[src/rtl/pwm_medidor_pkg.sv]
// Shared definitions for the PWM measurement block (and its pwm_basico
// counterpart): default resolution, FSM state encoding and counter width.
package pwm_medidor_pkg;

  localparam int R_DEF    = 8;
  localparam int SYNC_DEF = 2;

  typedef enum logic [1:0] {
    S_ESPERA = 2'd0,  // no rising edge seen yet, nothing being measured
    S_ALTO   = 2'd1,  // counting the high phase
    S_BAJO   = 2'd2   // counting the low phase
  } estado_t;

  // Counter width: must hold the timeout value 2**(R+1).
  function automatic int cw_de(input int r);
    return r + 2;
  endfunction

endpackage

[src/rtl/pwm_medidor_if.sv]
// Bus between the PWM line / measurement consumer and pwm_medidor.
//   pwm_in    : asynchronous PWM line
//   ciclo     : measured high count, saturated to 2**R-1
//   periodo   : high+low count of the last full period
//   valido    : one-cycle pulse when ciclo/periodo/estancado update
//   estancado : line stuck (no edge for TIMEOUT clocks)
// master = the measurer, slave = whoever drives the line and reads results.
interface pwm_medidor_if import pwm_medidor_pkg::*; #(parameter int R = R_DEF);

  localparam int CW = cw_de(R);

  logic          pwm_in;
  logic [R-1:0]  ciclo;
  logic [CW-1:0] periodo;
  logic          valido;
  logic          estancado;

  modport master (input pwm_in, output ciclo, periodo, valido, estancado);
  modport slave  (output pwm_in, input ciclo, periodo, valido, estancado);

endinterface

[src/rtl/pwm_medidor_sync_flanco.sv]
// Synchroniser and edge detector for the incoming PWM line.
//   clk, reset : system clock, synchronous active-high reset
//   pwm_in     : asynchronous input
//   s          : synchronised level, aligned with sube/baja
//   sube, baja : registered one-cycle rising / falling edge flags
module pwm_medidor_sync_flanco #(
  parameter int SYNC = 2
) (
  input  logic clk,
  input  logic reset,
  input  logic pwm_in,
  output logic s,
  output logic sube,
  output logic baja
);

  logic [SYNC-1:0] cadena;
  logic            s_d;

  // Edge flags are registered; s is the delayed level so that in any cycle
  // s is the level that sube/baja describe the transition into.
  always_ff @(posedge clk) begin
    if (reset) begin
      cadena <= '0;
      s_d    <= 1'b0;
      sube   <= 1'b0;
      baja   <= 1'b0;
    end else begin
      cadena <= {cadena[SYNC-2:0], pwm_in};
      s_d    <= cadena[SYNC-1];
      sube   <= cadena[SYNC-1] & ~s_d;
      baja   <= ~cadena[SYNC-1] & s_d;
    end
  end

  assign s = s_d;

endmodule

[src/rtl/pwm_medidor.sv]
// PWM measurer: recovers duty (high count) and period length of an incoming
// PWM waveform and flags a stuck line.
//   clk, reset : system clock, synchronous active-high reset
//   bus        : pwm_medidor_if master (pwm_in in; ciclo, periodo, valido,
//                estancado out)
module pwm_medidor import pwm_medidor_pkg::*; #(
  parameter int R       = R_DEF,
  parameter int SYNC    = SYNC_DEF,
  parameter int TIMEOUT = 2**(R+1)
) (
  input  logic           clk,
  input  logic           reset,
  pwm_medidor_if.master  bus
);

  localparam int            CW    = cw_de(R);
  localparam logic [CW-1:0] T_ULT = CW'(TIMEOUT - 1);
  localparam logic [CW-1:0] T_FIN = CW'(TIMEOUT);
  localparam logic [CW-1:0] MAXC  = CW'(2**R - 1);

  logic          s, sube, baja;
  estado_t       estado;
  logic [CW-1:0] hcnt, lcnt, idle;
  logic          flanco, tmo;

  pwm_medidor_sync_flanco #(.SYNC(SYNC)) u_sync (
    .clk    (clk),
    .reset  (reset),
    .pwm_in (bus.pwm_in),
    .s      (s),
    .sube   (sube),
    .baja   (baja)
  );

  // An edge in the same cycle always beats the timeout.
  assign flanco = sube | baja;
  assign tmo    = (idle == T_ULT) && !flanco;

  always_ff @(posedge clk) begin
    if (reset) begin
      estado        <= S_ESPERA;
      hcnt          <= '0;
      lcnt          <= '0;
      idle          <= '0;
      bus.ciclo     <= '0;
      bus.periodo   <= '0;
      bus.valido    <= 1'b0;
      bus.estancado <= 1'b0;
    end else begin
      bus.valido <= 1'b0;
      // Idle counter parks at TIMEOUT so a long stuck line hits T_ULT once.
      if (flanco)            idle <= '0;
      else if (idle != T_FIN) idle <= idle + 1'b1;

      if (tmo) begin
        estado <= S_ESPERA;
        // Only the first timeout after a good publish is reported.
        if (!bus.estancado) begin
          bus.ciclo     <= {R{s}};
          bus.periodo   <= '0;
          bus.estancado <= 1'b1;
          bus.valido    <= 1'b1;
        end
      end else begin
        case (estado)
          S_ESPERA: if (sube) begin
            hcnt   <= CW'(1);
            lcnt   <= '0;
            estado <= S_ALTO;
          end
          S_ALTO: if (baja) begin
            lcnt   <= CW'(1);
            estado <= S_BAJO;
          end else begin
            hcnt <= hcnt + 1'b1;
          end
          S_BAJO: if (sube) begin
            bus.ciclo     <= (hcnt > MAXC) ? {R{1'b1}} : hcnt[R-1:0];
            bus.periodo   <= hcnt + lcnt;
            bus.estancado <= 1'b0;
            bus.valido    <= 1'b1;
            hcnt          <= CW'(1);
            lcnt          <= '0;
            estado        <= S_ALTO;
          end else begin
            lcnt <= lcnt + 1'b1;
          end
          default: estado <= S_ESPERA;
        endcase
      end
    end
  end

endmodule
[src/flat_wrapper.sv]
// flat-port wrapper written by rule: the top's interface ports become plain ports
module pwm_medidor_flat import pwm_medidor_pkg::*;
#(
  parameter int R       = R_DEF,
  parameter int SYNC    = SYNC_DEF,
  parameter int TIMEOUT = 2**(R+1)
)
  (clk, reset, bus_pwm_in, bus_ciclo, bus_periodo, bus_valido, bus_estancado);
  pwm_medidor_if #(.R(R)) bus_i ();
  input  logic clk;
  input  logic reset;
  input wire logic [$bits(bus_i.pwm_in)-1:0] bus_pwm_in;
  output wire logic [$bits(bus_i.ciclo)-1:0] bus_ciclo;
  output wire logic [$bits(bus_i.periodo)-1:0] bus_periodo;
  output wire logic [$bits(bus_i.valido)-1:0] bus_valido;
  output wire logic [$bits(bus_i.estancado)-1:0] bus_estancado;
  assign bus_i.pwm_in = bus_pwm_in;
  assign bus_ciclo = bus_i.ciclo;
  assign bus_periodo = bus_i.periodo;
  assign bus_valido = bus_i.valido;
  assign bus_estancado = bus_i.estancado;
  pwm_medidor #(.R(R), .SYNC(SYNC), .TIMEOUT(TIMEOUT)) u_core (.clk(clk), .reset(reset), .bus(bus_i));
endmodule
[config.mk]
export PLATFORM = asap7
export DESIGN_NAME = pwm_medidor_flat
export DESIGN_NICKNAME = d
export VERILOG_FILES = /design/src/rtl/pwm_medidor_pkg.sv /design/src/rtl/pwm_medidor_if.sv /design/src/rtl/pwm_medidor_sync_flanco.sv /design/src/rtl/pwm_medidor.sv /design/src/flat_wrapper.sv
export SDC_FILE = /design/constraint.sdc
export NUM_CORES = 1
export LEC_CHECK = 0
export ABC_AREA = 0
export BUFFER_PORTS_ARGS = -buffer_cell BUFx3_ASAP7_75t_R
export CORE_MARGIN = 1
export CORE_UTILIZATION = 39
export CORNER = BC
export DETAILED_ROUTE_END_ITERATION = 12
export SLEW_MARGIN = 20
export SYNTH_ARGS = -nofsm -noshare
export SYNTH_HDL_FRONTEND = slang
export SYNTH_SLANG_ARGS = --single-unit
[constraint.sdc]
# times in ps, capacitances in fF
create_clock -name clk -period 310 [get_ports clk]
set_clock_uncertainty 10 [all_clocks]
set_input_delay 62 -clock clk [delete_from_list [all_inputs] [get_ports clk]]
set_output_delay 62 -clock clk [all_outputs]
set_load 2 [all_outputs]
Word level (Yosys, flattened, before mapping)
Cells that the tools add are included.
W data, S select, Z words.
- bits in registers: 57
- bits of input ports: 3
- output and inout bits: 20
- word-level logic and storage cells: 73
- $add $sub $neg: 4
- magnitude comparators: 1
- eq/ne operators: 9
- mux-type cells: 26
- bitwise logic cells: 6
- reductions and logical operators: 15
- operator list (operator ; count):
    $mux W10 ; 9
    $mux W8 ; 5
    $add A10 B1 Y10 const B ; 3
    $pmux W10 S3 ; 1
    $pmux W10 S2 ; 1
    $add A10 B10 Y10 ; 1
    $eq A10 B9 Y1 const B ; 1
    $gt A10 B8 Y1 const B ; 1
    $ne A10 B10 Y1 const B ; 1
    $ne A2 B2 Y1 const B ; 4
    $reduce_and A4 Y1 ; 2
    $mux W1 ; 7
    $reduce_bool A2 Y1 ; 3
    $reduce_or A2 Y1 ; 3
    $mux W2 ; 2
    $pmux W2 S2 ; 1
    $reduce_and A2 Y1 ; 2
    $not A1 Y1 ; 3
    $reduce_and A3 Y1 ; 1
    $reduce_bool A3 Y1 ; 1
    $and A1 B1 Y1 ; 2
    $eq A2 B1 Y1 const B ; 1
    $eq A2 B2 Y1 const B ; 1
    $logic_not A2 Y1 ; 1
    other kinds (4) ; 4

Depth between registers and ports, before layout
Gate-level depths: netlist of the first run.
- word-level depth: 5
- depth in mapped cells: 8
- depth with buffers taken out: 7

Hierarchy
A second synthesis of the first run with hierarchy kept.
- cell total of the unflattened synthesis: 328
- area total of the unflattened synthesis: 43.273 um^2
- modules (own cells, without submodules) (module ; instances ; cells an instance ; area an instance (um^2) ; seq. area each (um^2)):
    pwm_medidor ; 1 ; 314 ; 41.014 ; 15.163
    pwm_medidor_sync_flanco ; 1 ; 14 ; 2.260 ; 1.458

Worst setup path before layout of the first run
OpenSTA, ideal clock, no wires.
- path type: reg-to-reg
- start point: register u_core.idle[0]
- end point: register, netlist name u_core.bus.periodo[7]
- setup time: 10.1 ps
- arrival time: 217.6 ps
- data required time: 289.9 ps
- setup slack: 72.3 ps
- cell stages (with the launch flop): 8
- buffers on the path: 2
- clock period less this slack: 237.7 ps
- cells stage by stage: DFFHQNx1 -> OR5x2 -> OR5x1 -> BUFx6f -> OA21x2 -> BUFx6f -> AO21x1 -> OA211x2
- word-level cells in the longest chain between the ends: 4
- elaborated cells on any way between the ends: 7
- classes of those cells: 2 x eq/ne; 1 x mux; 4 x reduce/logical
- RTL lines (element ; line ; RTL):
    from (decl) ; pwm_medidor.sv:23 ; logic [CW-1:0] hcnt, lcnt, idle;
    from (signal assigned) ; pwm_medidor.sv:53 ; else if (idle != T_FIN) idle <= idle + 1'b1;
    $eq A10 B9 Y1 * ; pwm_medidor.sv:37 ; assign tmo = (idle == T_ULT) && !flanco;
    $logic_and A1 B1 Y1 * ; pwm_medidor.sv:37 ;
    $ne A2 B2 Y1 (no line) or $reduce_bool A2 Y1 (tied branches) ; -- ;
    $reduce_and A3 Y1 (no line) ; -- ;
Mark *: on every way between the ends. The rest lies on a longest branch, timed or not.
A chain may end at the register's enable or synchronous reset.

Worst setup path after layout of the first run
- start point: register u_core.idle[0]
- end point: register u_core.hcnt[0]
- word-level cells in the longest chain between the ends: 4
- RTL lines (element ; line ; RTL):
    $eq A10 B9 Y1 ; pwm_medidor.sv:37 ;
    $logic_and A1 B1 Y1 ; pwm_medidor.sv:37 ;
    $not A1 Y1 (no line) ; -- ;
    $reduce_and A4 Y1 (no line) ; -- ;
    to (signal assigned) ; pwm_medidor.sv:75 ; hcnt <= hcnt + 1'b1;
    to (decl) ; pwm_medidor.sv:23 ;
Every way passes these cells.

==> reports/metrics.cfg, run 1 <==
[outcome]
status = finished clean

[timing]
setup_viol = 0
slew_headroom_pct = 64.6
fin_crit_ps = 266
rsz0062_at_grt = no
tightest_slew_ps = 113
drv_slew = 0
worst_slack_ps = 44.4
fmax_mhz = 3760
hold_ws_ps = 14.9
setup_tns_ps = 0
hold_viol = 0
fin_crit_sh_pct = 85.7

[job]
maxCapViolCount = 0

[global_routing]
use_m4_pct = 2.68
grt_pass1_vias = 2971
grt_max_degree = 26
grt-busiest-layer = M3
grt.m2_usage_pct = 12.9
grt_pass1_wl_um = 1350
gr-total-overflow = 0
grt.total_usage_pct = 6.45
m3_usage_pct = 13.5

[clock_tree]
clockRootBuffer = BUFx4
ctsHoldBuffers = 0
cts_inserted_buffers = 9
cts_setup_buffers = 0
cts_max_path_buffers = 2
cts_tree = done
ctsResizeCount = 0
cts.sinks = 57
htree_levels = 3
clk_latency_ps = 46
cts.clk_slew.worst_paths_ps = 14

[layout]
fin_area_um2 = 50.0
postLayoutCoreUtil_pct = 44.0
antenna_cells = 0
syn_to_final_growth_pct = 8.82
fin_cells = 461
final_common_cell = DFFHQNx1
drive_above_1_share_pct = 30.8
nets = 382
mostFrequentLayoutCells = DFFHQNx1, INVx1, AO21x1

[floorplan]
start_util_pct = 40.4
die_h_um = 12.9
die_x_um = 12.9
ios = 23
dieArea_um2 = 165
coreArea_um2 = 114
rows = 39

[synth]
synth_seq_cells = 57
ys_types = 36
yosysWarnings = 1
syn_area_um2 = 46.0
syn_area_per_cell_um2 = 0.125
synth.yosys.seq_area_share_pct = 36.1
syn_nets = 373
synth_cells = 369
yosys.area.top_type_share_pct = 36.1
synth_area_leaders = DFFHQNx1, AO21x1, INVx1, AOI21x1, XNOR2x2
synth_largest_area_cell = DFFHQNx1

[route]
routed_wl_um = 820
ant_nets = 0
drt_iter0_drc = 77
wire_per_inst_um = 1.78
num_vias = 3096
post-route-drc-count = 0
drt_pre_antenna_iters = 3
viasPerCell = 6.72

[setup_path]
reg2reg_from = u_core.idle[0]
end_kind = flop
cp-start-kind = flop
crit_path_start = u_core.idle[0]
cp_data_required_time_ps = 338
critPathMaxFanout = 12
crit_type = flop to flop
critPathArrivalTime_ps = 294

[place]
placed_area_um2 = 48.3
gp_congestion = 0.533
io_buffers = 22
dp_cells = 445
dp_worst_setup_slack_ps = 42.5
hpwlAfterDp_um = 601

[pwr]
ir_drop_v = 0.00516
p_leak_nw = 32.9
design_power_total_mw = 0.533
power_density_nw_per_um2 = 10600

[worst_hold_path]
hold_class = input port to flop
min_from = reset

area by class of cell:
class,instances,area (µm²)
clock buffer,15,1.65
inverter,53,2.33
sequential,57,16.6
tap,78,2.27
multi-input combinational,233,25.0
timing repair buffer,24,2.10
fill,607,63.7
clock inverter,1,0.0729
worst max-delay path, cell delays in order (launching register included):
cell	delay, ps
DFFHQNx1	51
OR5x2	48
OR5x1	53
OA21x2	33
NAND2x1	32
OA211x2	28
report_power, final:
part / total, mW / switching [mW] / internal (mW)
clock network: 0.226 / 0.102 / 0.123
logic: 0.0219 / 0.0128 / 0.00916
registers: 0.285 / 0.00457 / 0.280
metal layers:
metal  wire length (µm)  up-vias
M6                    0        0
M1                    -     1281
M4                   49       22
M5                   20        0
M2                  326     1693
M3                  423      100
M7                    0        -
registers in the layout, summed over array words and instances (netlist names):
register,count
u_core.u_sync.baja,1
u_core.bus.valido,1
u_core.bus.estancado,1
u_core.u_sync.sube,1
u_core.hcnt,10
u_core.idle,10
u_core.estado,2
u_core.u_sync.cadena,2
u_core.u_sync.s,1
u_core.bus.ciclo,8
u_core.bus.periodo,10
u_core.lcnt,10
cell usage after synthesis, drive strengths merged:
| library cell | n |
|---|---|
| DFFHQN | 57 |
| AO221 | 11 |
| OR2 | 14 |
| AO21 | 35 |
| AND5 | 2 |
| OA211 | 8 |
| AOI221 | 1 |
| OR3 | 21 |
| AND4 | 4 |
| XNOR2 | 11 |
| OAI21 | 10 |
| OR4 | 11 |
| OA222 | 1 |
| BUF | 26 |
| AND2 | 14 |
| AOI21 | 19 |
| INV | 53 |
| NAND2 | 20 |
| MAJ | 5 |
| OR5 | 3 |
| OA22 | 1 |
| NOR2 | 10 |
| XOR2 | 5 |
| AO32 | 7 |
| FA | 1 |
| OA21 | 5 |
| AND3 | 13 |
| AO211 | 1 |
cells by family (layout without fill, tap and decap cells):
logic type               after synthesis  count (layout)  share of synthesized area [%]
XOR/XNOR                              16              16                           5.58
buffers and inverters                 79              93                           9.51
adder cells (fa/ha/maj)                6               6                           1.87
AO/OA/AOI/OAI                         99              99                           24.3
flip-flops                            57              57                           36.1
AND/OR/NAND/NOR                      112             112                           22.6
final timing paths:
kind	cells past startpoint	slack, ps	to
min	2	15	u_core.lcnt[9]
min reg2reg	1	21	u_core.u_sync.cadena[1]
max reg2reg	5	44	u_core.hcnt[0]
max	5	44	u_core.hcnt[0]
No activity file was read; power rests on OpenSTA's default activity.
==> run 2, diff against run 1 <==
Settings changed: RECOVER_POWER from default to 50.
==> run 2 against run 1 <==
Final cell count unchanged. Total power up 0.12%. Critical path depth unchanged. Highest routed layer unchanged.
==> reports/metrics.cfg, run 2 (synthesized netlist as in run 1, its figures left out) <==
[layout]
antenna_cells = 0  ; unchanged
drive_above_1_share_pct = 30.3  ; was 30.8%
fin_cells = 461  ; unchanged
syn_to_final_growth_pct = 8.09  ; was 8.82%
nets = 382  ; unchanged
mostFrequentLayoutCells = DFFHQNx1, INVx1, AO21x1  ; unchanged
final_common_cell = DFFHQNx1  ; unchanged
fin_area_um2 = 49.7  ; was 50.0 µm²

[place]
io_buffers = 22  ; unchanged
gp_congestion = 0.533  ; unchanged
dp_cells = 445  ; unchanged
hpwlAfterDp_um = 601  ; unchanged
placed_area_um2 = 48.3  ; unchanged

[global_routing]
grt_pass1_wl_um = 1350  ; unchanged
grt_pass1_vias = 2971  ; unchanged
grt.total_usage_pct = 6.45  ; unchanged
gr-total-overflow = 0  ; unchanged
grt_max_degree = 26  ; unchanged

[floorplan]
die_h_um = 12.9  ; unchanged
rows = 39  ; unchanged
die_x_um = 12.9  ; unchanged
ios = 23  ; unchanged
coreArea_um2 = 114  ; unchanged
dieArea_um2 = 165  ; unchanged
start_util_pct = 40.4  ; unchanged

[clock_tree]
htree_levels = 3  ; unchanged
ctsResizeCount = 0  ; unchanged
ctsHoldBuffers = 0  ; unchanged
cts.clk_slew.worst_paths_ps = 14  ; about the same
clk_latency_ps = 46  ; about the same
cts_inserted_buffers = 9  ; unchanged
cts_max_path_buffers = 2  ; unchanged
clockRootBuffer = BUFx4  ; unchanged
cts.sinks = 57  ; unchanged
cts_setup_buffers = 0  ; unchanged
cts_tree = done  ; unchanged

[timing]
setup_tns_ps = 0  ; unchanged
slew_headroom_pct = 64.4  ; was 64.6%
setup_viol = 0  ; unchanged
hold_viol = 0  ; unchanged
tightest_slew_ps = 114  ; was 113 ps
drv_slew = 0  ; unchanged
fin_crit_ps = 267  ; was 266 ps
fin_crit_sh_pct = 86.1  ; was 85.7%
fmax_mhz = 3750  ; was 3760 MHz
rsz0062_at_grt = no  ; unchanged

[setup_path]
critPathMaxFanout = 12  ; unchanged
crit_type = flop to flop  ; unchanged
cp_data_required_time_ps = 338  ; about the same
cp-start-kind = flop  ; unchanged
critPathArrivalTime_ps = 295  ; was 294 ps
end_kind = flop  ; unchanged
r2r_setup_slack_ps = 43  ; was 44 ps

[route]
num_vias = 3105  ; was 3096
viasPerCell = 6.74  ; was 6.72
post-route-drc-count = 0  ; unchanged
wire_per_inst_um = 1.78  ; about the same
drt_iter0_drc = 70  ; was 77
ant_nets = 0  ; unchanged
drt_pre_antenna_iters = 3  ; unchanged
routed_wl_um = 822  ; was 820 µm

[pwr]
power_density_nw_per_um2 = 10700  ; was 10600 nW/µm²
p_leak_nw = 32.2  ; was 32.9 nW
ir_drop_v = 0.00518  ; was 0.00516 V

[job]
maxCapViolCount = 0  ; unchanged

[worst_hold_path]
hold_class = input port to flop  ; unchanged

[outcome]
status = finished clean  ; unchanged

[run 2: critical path, cell delays in order (launching register included)]
cell and delay, ps:
DFFHQNx1 51, OR5x1 48, OR5x1 55, OA21x2 33, NAND2x1 32, OA211x2 28
[run 2: cell type report]
type | count | area [µm²]
fill | 615 | 64.0
multi-input combinational | 233 | 25.0
sequential | 57 | 16.6
inverter | 53 | 2.32
tap | 78 | 2.27
timing repair buffer | 24 | 1.79
clock buffer | 15 | 1.65
clock inverter | 1 | 0.0729
[run 2: metal layers]
layer / wire, µm / vias up / track usage [%] / share of wire (%)
M7: 0 / - / 0 / 0
M6: 0 / 0 / 0 / 0
M5: 21 / 0 / 2.37 / 2.6
M4: 50 / 22 / 2.68 / 6.1
M3: 421 / 98 / 13.5 / 51
M2: 329 / 1704 / 12.9 / 40
M1: - / 1281 / - / -
[run 2: per-stage QoR]
stage	util [%]	hold slack (ps)	total power, mW	setup slack (ps)
2_1_floorplan	-	22.8	0.314	72.3
6_report	43.7	16.9	0.533	43.1
3_3_place_gp	42.5	23.7	0.316	45.0
4_1_cts	44.0	12.9	0.538	47.7
5_1_grt	43.7	13.3	0.548	37.7
3_5_place_dp	42.5	23.4	0.316	42.5
[run 2: power breakdown]
part | switching, mW | total (mW) | internal (mW)
Sequential | 0.00457 | 0.285 | 0.280
Clock | 0.103 | 0.227 | 0.123
Combinational | 0.0128 | 0.0218 | 0.00896
Total | 0.121 | 0.533 | 0.413
[run 2: final timing paths]
check,start,cells past startpoint,endpoint
setup / recovery,u_core.idle[0],5,u_core.hcnt[0]
hold / removal,bus_pwm_in,2,u_core.u_sync.cadena[0]
setup reg to reg,u_core.idle[0],5,u_core.hcnt[0]
hold reg to reg,u_core.u_sync.cadena[0],1,u_core.u_sync.cadena[1]
